**src/rtl/btb_pkg.sv**
```systemverilog
// -----------------------------------------------------------------------------
// btb_pkg
// Shared definitions for the tagged branch target buffer:
//   - 2-bit saturating counter encodings (strongly/weakly not-taken/taken)
//   - RV32 control-transfer opcodes used by the decoder to form upd_is_ctrl
//   - per-entry control fields (valid + counter). These are the only entry
//     fields that reset touches. Tag and target are added in the top module
//     because their widths depend on its parameters.
// -----------------------------------------------------------------------------
package btb_pkg;

  localparam logic [1:0] CTR_SNT = 2'b00;
  localparam logic [1:0] CTR_WNT = 2'b01;
  localparam logic [1:0] CTR_WT  = 2'b10;
  localparam logic [1:0] CTR_ST  = 2'b11;

  localparam logic [6:0] OP_BRANCH = 7'b1100011;
  localparam logic [6:0] OP_JAL    = 7'b1101111;
  localparam logic [6:0] OP_JALR   = 7'b1100111;

  typedef struct packed {
    logic       valid;
    logic [1:0] ctr;
  } btb_ctl_t;

endpackage

```
**src/rtl/btb_sat_ctr.sv**
```systemverilog
// -----------------------------------------------------------------------------
// btb_sat_ctr
// Combinational next-state function of a 2-bit saturating direction counter.
// Ports:
//   ctr      in  2  current counter value
//   taken    in  1  resolved direction
//   ctr_next out 2  counter +1 on taken (holds at 11), -1 on not-taken
//                   (holds at 00)
// -----------------------------------------------------------------------------
module btb_sat_ctr
  import btb_pkg::*;
(
  input  logic [1:0] ctr,
  input  logic       taken,
  output logic [1:0] ctr_next
);

  always_comb begin
    ctr_next = ctr;
    if (taken) begin
      if (ctr != CTR_ST) ctr_next = ctr + 2'd1;
    end else begin
      if (ctr != CTR_SNT) ctr_next = ctr - 2'd1;
    end
  end

endmodule

```
**src/rtl/btb_tagged_predictor.sv**
```systemverilog
// -----------------------------------------------------------------------------
// btb_tagged_predictor
// Direct-mapped, tagged branch target buffer with per-entry 2-bit saturating
// counters. The fetch side does a combinational lookup and produces the next
// fetch PC. The EX side detects mispredictions, drives a redirect PC, and
// updates the table on the rising clock edge.
//
// Parameters: PC_W (PC width, arithmetic wraps mod 2^PC_W), ENTRIES (power of
// two). IDX_W and TAG_W are derived.
//
// Ports:
//   CLK, RST          clock (posedge) and synchronous active-high reset
//   pc                fetch PC to look up
//   pred_taken        hit and counter predicts taken
//   pred_target       target of the hit entry, 0 on miss
//   next_pc           redirect_pc on mispredict, else predicted target or pc+4
//   upd_valid         EX instruction valid and not stalled
//   upd_pc            PC of the EX instruction
//   upd_is_ctrl       EX instruction is a branch/JAL/JALR
//   upd_taken         resolved direction
//   upd_target        resolved target
//   upd_pred_taken    prediction carried with the instruction
//   upd_pred_target   predicted target carried with the instruction
//   mispredict        redirect request
//   redirect_pc       corrected PC (always driven)
//
// Optional build macro BTB_STATS_EN adds saturating 32-bit counters
// stat_ctrl (control instructions resolved) and stat_mispred (mispredicts).
// -----------------------------------------------------------------------------
module btb_tagged_predictor
  import btb_pkg::*;
#(
  parameter int PC_W    = 12,
  parameter int ENTRIES = 64
) (
  input  logic            CLK,
  input  logic            RST,
  input  logic [PC_W-1:0] pc,
  output logic            pred_taken,
  output logic [PC_W-1:0] pred_target,
  output logic [PC_W-1:0] next_pc,
  input  logic            upd_valid,
  input  logic [PC_W-1:0] upd_pc,
  input  logic            upd_is_ctrl,
  input  logic            upd_taken,
  input  logic [PC_W-1:0] upd_target,
  input  logic            upd_pred_taken,
  input  logic [PC_W-1:0] upd_pred_target,
  output logic            mispredict,
  output logic [PC_W-1:0] redirect_pc
`ifdef BTB_STATS_EN
  ,
  output logic [31:0]     stat_ctrl,
  output logic [31:0]     stat_mispred
`endif
);

  localparam int IDX_W = $clog2(ENTRIES);
  localparam int TAG_W = PC_W - IDX_W - 2;
  localparam logic [PC_W-1:0] PC_INC = PC_W'(4);

  typedef struct packed {
    btb_ctl_t          ctl;
    logic [TAG_W-1:0]  tag;
    logic [PC_W-1:0]   target;
  } btb_entry_t;

  btb_entry_t table_q [ENTRIES];

  // Fetch-side lookup. The table read is the registered state, so an update
  // landing on the same index this cycle is not visible until the next one.
  logic [IDX_W-1:0] l_idx;
  logic [TAG_W-1:0] l_tag;
  logic             l_hit;

  assign l_idx = pc[IDX_W+1:2];
  assign l_tag = pc[PC_W-1:IDX_W+2];
  // Gating with RST makes the table look cold for the whole reset cycle.
  assign l_hit = !RST && table_q[l_idx].ctl.valid && (table_q[l_idx].tag == l_tag);

  assign pred_taken  = l_hit && table_q[l_idx].ctl.ctr[1];
  assign pred_target = l_hit ? table_q[l_idx].target : '0;

  // EX-side resolution.
  logic ctrl_taken;
  logic dir_wrong;
  logic tgt_wrong;
  logic stale_hit;

  assign ctrl_taken = upd_is_ctrl && upd_taken;
  assign dir_wrong  = upd_is_ctrl && (upd_taken != upd_pred_taken);
  assign tgt_wrong  = ctrl_taken && upd_pred_taken && (upd_target != upd_pred_target);
  // A non-control instruction that was predicted taken hit an aliased or
  // stale entry; it must fall through and the entry is dropped.
  assign stale_hit  = !upd_is_ctrl && upd_pred_taken;

  assign mispredict  = !RST && upd_valid && (dir_wrong || tgt_wrong || stale_hit);
  assign redirect_pc = ctrl_taken ? upd_target : upd_pc + PC_INC;
  assign next_pc     = mispredict ? redirect_pc :
                       (pred_taken ? pred_target : pc + PC_INC);

  // Update path.
  logic [IDX_W-1:0] u_idx;
  logic [TAG_W-1:0] u_tag;
  logic             u_hit;
  logic [1:0]       ctr_next;

  assign u_idx = upd_pc[IDX_W+1:2];
  assign u_tag = upd_pc[PC_W-1:IDX_W+2];
  assign u_hit = table_q[u_idx].ctl.valid && (table_q[u_idx].tag == u_tag);

  btb_sat_ctr u_sat_ctr (
    .ctr      (table_q[u_idx].ctl.ctr),
    .taken    (upd_taken),
    .ctr_next (ctr_next)
  );

  // Table write stage: only valid/ctr are reset; tag/target are don't-care
  // while the entry is invalid.
  always_ff @(posedge CLK) begin
    if (RST) begin
      for (int i = 0; i < ENTRIES; i++) begin
        table_q[i].ctl.valid <= 1'b0;
        table_q[i].ctl.ctr   <= CTR_WNT;
      end
    end else if (upd_valid) begin
      if (upd_is_ctrl) begin
        if (u_hit) begin
          table_q[u_idx].ctl.ctr <= ctr_next;
          if (upd_taken) table_q[u_idx].target <= upd_target;
        end else if (upd_taken) begin
          // Allocate-on-taken, evicting whatever alias occupied the slot.
          table_q[u_idx].ctl.valid <= 1'b1;
          table_q[u_idx].ctl.ctr   <= CTR_WT;
          table_q[u_idx].tag       <= u_tag;
          table_q[u_idx].target    <= upd_target;
        end
      end else if (u_hit) begin
        table_q[u_idx].ctl.valid <= 1'b0;
      end
    end
  end

`ifdef BTB_STATS_EN
  // Statistics stage: saturating event counters.
  always_ff @(posedge CLK) begin
    if (RST) begin
      stat_ctrl    <= '0;
      stat_mispred <= '0;
    end else begin
      if (upd_valid && upd_is_ctrl && (stat_ctrl != 32'hFFFF_FFFF))
        stat_ctrl <= stat_ctrl + 32'd1;
      if (mispredict && (stat_mispred != 32'hFFFF_FFFF))
        stat_mispred <= stat_mispred + 32'd1;
    end
  end
`endif

endmodule

```
**config.mk**
```make
export PLATFORM = asap7
export DESIGN_NAME = btb_tagged_predictor
export DESIGN_NICKNAME = d
export VERILOG_FILES = /design/src/rtl/btb_pkg.sv /design/src/rtl/btb_sat_ctr.sv /design/src/rtl/btb_tagged_predictor.sv
export SDC_FILE = /design/constraint.sdc
export NUM_CORES = 2
export LEC_CHECK = 0
export BUFFER_PORTS_ARGS = -buffer_cell BUFx2_ASAP7_75t_R
export CAP_MARGIN = 20
export CORE_ASPECT_RATIO = 0.7
export CORE_MARGIN = 1
export CORE_UTILIZATION = 55
export CORNER = WC
export CTS_CLUSTER_DIAMETER = 5
export CTS_CLUSTER_SIZE = 10
export DETAILED_ROUTE_END_ITERATION = 8
export MAX_ROUTING_LAYER = M5
export PLACE_DENSITY_LB_ADDON = 0.15
export SLEW_MARGIN = 20
export SYNTH_ARGS = -nofsm -noshare
export SYNTH_HDL_FRONTEND = slang
export SYNTH_SLANG_ARGS = --single-unit
```
**constraint.sdc**
```tcl
# times in ps, capacitances in fF
create_clock -name CLK -period 935 [get_ports CLK]
set_input_delay 0 -clock CLK [delete_from_list [all_inputs] [get_ports CLK]]
set_output_delay 0 -clock CLK [all_outputs]
set_load 1 [all_outputs]
```
---- Word level (Yosys, flattened, before mapping) ----
Memories as Yosys holds them, arrays and structs flattened.
Cells that the tools add are included.
word-level totals
  register bits ........................... 0
  bits in writable memories ............... 1216
  word-level logic and storage cells ...... 65
  memories ................................ 1
memories
  name     words  width  read ports  clocked after Yosys merged registers in  wr ports  RTL line                    text
  table_q  64     19     2           0                                        64        btb_tagged_predictor.sv:68  btb_entry_t table_q [ENTRIES];
cells by class
  add/subtract/negate cells ............... 4
  eq/ne operators ......................... 5
  multiplexer cells ....................... 35
  bitwise gates (word level) .............. 3
  reduce and logical (&&, ||, !) cells .... 17
operators by type and width
  kind                                               number
  2-to-1 mux 12 bit                                  5
  adder 12 x 3 -> 12 bit (second input constant)     2
  2-to-1 mux 1 bit                                   23
  2-to-1 mux 19 bit                                  1
  OR reduction 19 bit                                1
  inequality test 12 bit                             1
  logical AND 1 bit                                  11
  equality test 4 bit                                2
  2-to-1 mux 2 bit                                   4
  2-to-1 mux 6 bit                                   1
  2-to-1 mux 4 bit                                   1
  OR 1 bit                                           3
  adder 2 x 1 -> 2 bit (second input constant)       1
  logical NOT 1 bit                                  2
  logical OR 1 bit                                   2
  inequality test 2 bit (second input constant)      1
  nonzero test 2 bit                                 1
  subtractor 2 x 1 -> 2 bit (second input constant)  1
  inequality test 1 bit                              1

---- Longest topological paths before layout ----
An unclocked memory read counts as a cell.
  depth after elaboration ................. 11
  mapped depth ............................ 17

---- Hierarchy ----
From an unflattened synthesis, not the netlist that was laid out.
unflattened totals
  cell total of the unflattened synthesis .. 7954
  area, all modules ....................... 952.730 um^2
modules (own cells, without submodules)
  module                times used  cells each  area an instance (um^2)  seq. area each (um^2)
  btb_tagged_predictor  1           7951        952.424                  354.586
  btb_sat_ctr           1           3           0.306                    0.000

---- Worst setup path after synthesis ----
Ideal clock, no wire load.
  kind .................................... reg-to-reg
  start ................................... memory table_q[41][15] (netlist bit)
  end ..................................... memory table_q[36][16] (netlist bit)
  setup time .............................. 27.6 ps
  arrival ................................. 654.0 ps
  data required time ...................... 907.4 ps
  path slack .............................. 253.4 ps
  cell stages (with the launch flop) ...... 14
  path buffers ............................ 3
  path through ............................ DFFHQNx1 > NAND2x1 > OA211x2 > AO221x1 > OA21x2 > OR5x1 > OR3x1 > AO211x2 > OR3x2 > BUFx3 > BUFx6f > NOR2x1 > OA211x2 > BUFx2
RTL lines
  item         RTL line
  from (decl)  btb_tagged_predictor.sv:68

==> implementation parameters <==
Parameter                              Value

Power
  Static Leakage    13.5 uW
  Peak supply drop    between 2 and 2.5 mV
  Power per cell area    3670 mW/mm^2
  Tot Pwr    3770 uW

Final layout
  Largest register FFs    1216
  Net total in the final layout    7721
  Registers with the most flip-flops    table_q: 1216 flops
  Synth-to-layout area growth    7.06%
  Largest Register    table_q
  Final antenna diode count    0
  Fraction of layout cells with a size suffix above 1    25.1%

Detailed routing
  Number of violations reported at the end of detailed-routing iteration 0    2420
  Drt via density    9.46
  Routed length on M3    12.7 mm
  Wire length the detailed router placed on M2    11.0 mm
  Routed wire length per instance    3.80 um
  DRC violation count after routing    0
  Initial DRT Pass Iterations    5
  Antenna-violating nets left    0
  Total Wirelength    30.6 mm
  M4 wire len    around 6 mm
  Overall via count from detail_route    76239
  Highest metal used    M5

Global routing
  Number of global-route vias before repair    slightly above 60000
  Maximum number of pins on one net before global-route repair    86
  First-pass GRT wire length    42.4 mm
  All-Layer GR Usage    24.0%
  Total congestion overflow    0

Placed design
  Worst slack after detailed placement    37.5 ps
  Routability congestion estimate    0.830
  PortBufs    approximately 90
  Placed wire-length estimate after detailed placement    between 20 and 25 mm

Timing
  Clock period minus final worst setup slack    911 ps
  # setup viols final    0
  Actual transition at the worst max-transition pin    251 ps
  Max-slew headroom at the worst pin    21.4%
  Post-route worst setup slack    24.3 ps
  RSZ-0062 raised after global routing    false
  Final Hold Vio Count    0
  Share of the clock period used by the worst path    97.4%
  Final number of max-transition violations    0
  Worst Clk Skew    18.9 ps
  Maximum clock frequency    roughly 1100 MHz
  Fin Setup TNS    0 ps

Synthesis
  Seq/Total Area, Yosys    37.0%
  Most instantiated library cell after synthesis    AO21x1
  Synth Area per Inst    0.121 um^2
  Top FF cell, synth    DFFHQNx1
  Yosys top cell by area    DFFHQNx1
  Cell count after synthesis    7920
  Flip-flop and latch count after synthesis    1216
  Number of warning messages in the yosys log    1
  Leading post-synthesis cells by instance count    AO21x1 (1358), DFFHQNx1 (1216), NOR2x1 (879), BUFx2 (787), NAND2x1 (579)
  Number of unique standard cell types used by synthesis    45
  Post-synthesis net count    7974
  Top-area cell type share of the netlist area    37.0%
  Cell types occupying the most area after synthesis    DFFHQNx1 (37%), AO21x1 (12%), NOR2x1 (8.0%)
  Async S/R FF share, synth    0%
  Post-Synthesis Cell Area    about 960 um^2

Die
  Cell row count    129
  Height of the die    36.9 um
  X dimension of the die    51.9 um
  Area of the core    0.00174 mm^2
  Initial Util    55.2%
  Die Outline Area    around 0.0019 mm^2
  Ports placed on the boundary    92

Setup path
  Setup crit start kind    register
  Setup Crit Path Kind    reg2out
  Worst setup EP type    output pin
  Highest net fanout along the worst path    22
  Data arrival, critical path    911 ps
  Required time worst endpoint    935 ps

Flow run
  Max-cap violations    0

Clock network
  Clock root buffer    BUFx16f
  TritonCTS clock tree    done
  CTS H-tree lvls    4
  Number of buffers on the longest clock path    3
  Later-pin clock latency in the skew report    around 160 ps
  Number of sinks on the clock net    1216
  Number of buffers created by CTS    ~160
  Clock-pin slew reported for the worst setup and hold paths after clock tree synthesis    16 ps

Worst hold path
  Min-Delay Path Class    in2reg

Status
  Outcome    finished clean
-- layout by cell type (no fill, tap or decap), drive strengths merged, types with 20 or more instances in the layout --
master / netlist / routed
AO21: 1358 / 1358
DFFHQN: 1216 / 1216
NOR2: 880 / 880
BUF: 857 / 656
NAND2: 581 / 581
INV: 515 / 527
OA211: 513 / 513
AND3: 396 / 396
AND2: 357 / 357
OR3: 246 / 246
OA21: 215 / 215
OAI21: 191 / 191
AOI21: 100 / 100
AO32: 67 / 67
AO221: 59 / 59
OR2: 56 / 56
OR4: 35 / 35
AO22: 29 / 29
AND4: 29 / 29
OAI22: 26 / 26
AOI22: 25 / 25
OA22: 20 / 20
-- logic make-up (layout without fill, tap and decap cells) --
group | count (synthesis) | in the layout | synth area share, %
fa+ha+maj | 2 | 2 | 0.0274
simple gates | 2611 | 2611 | 24.1
buf+inv | 1372 | 1188 | 9.03
compound gates | 2695 | 2695 | 29.5
flops | 1216 | 1216 | 37.0
xor+xnor | 24 | 24 | 0.401
-- power breakdown --
part	internal (uW)	total, uW	switching (uW)
logic	167	389	215
registers	1300	1340	33.7
clock network	1480	2040	558
-- timing repair --
| action | CTS | global route |
|---|---|---|
| hold buffers | 70 | 1 |
| hold endpoints to repair | 538 | 3 |
| setup buffers | 0 | 0 |
-- area by class of cell --
cell class	count	area [um^2]
clock inverters	17	3.03
clock buffers	209	77.8
flip-flops and latches	1216	355
fillers	8882	711
inverters	515	22.9
well taps	323	9.42
repair buffers	447	41.3
multi-input cells	5332	518
-- worst paths after layout --
| path | slack, ps | cells past startpoint | end | startpoint |
|---|---|---|---|---|
| worst min-delay path | 14 | 5 | table_q[3][2]$_DFFE_PP_ | upd_target[2] |
| worst min register to register | 86 | 1 | table_q[37][12]$_DFFE_PP_ | table_q[37][12]$_DFFE_PP_ |
| worst max register to register | 140 | 11 | table_q[35][18]$_SDFFCE_PN0P_ | table_q[23][15]$_DFFE_PP_ |
| worst max-delay path | 24 | 12 | next_pc[8] | table_q[25][15]$_DFFE_PP_ |
-- worst max-delay path, cell delays in order (launching register included) --
cell and delay [ps]:
DFFHQNx1 94, NAND2x1 19, OA211x2 61, OR3x1 50, AND3x1 30, AOI211x1 80, NOR3x1 45, OR5x1 87
OR4x1 68, BUFx6f 46, OR4x1 66, OA211x2 68, BUFx2 36
-- metrics by stage --
step	hold WS, ps	instances	utilization [%]	area (um^2)
after global placement	65.9	7750	54.0	938
after CTS	1.46	8050	59.0	1030
after detailed placement	67.2	7754	54.0	939
after global routing	7.01	8059	59.1	1030
after floorplan	27.4	7920	-	960
final	14.3	8059	59.1	1030
-- metal layers --
layer / GRT usage [%] / vias to the layer above
M1: - / 26505
M2: 45.3 / 41225
M3: 32.6 / 7651
M4: 9.67 / 858
M5: 3.45 / 0
M6: - / 0
M7: - / -
Note: power is estimated with default switching activity, not from simulation.
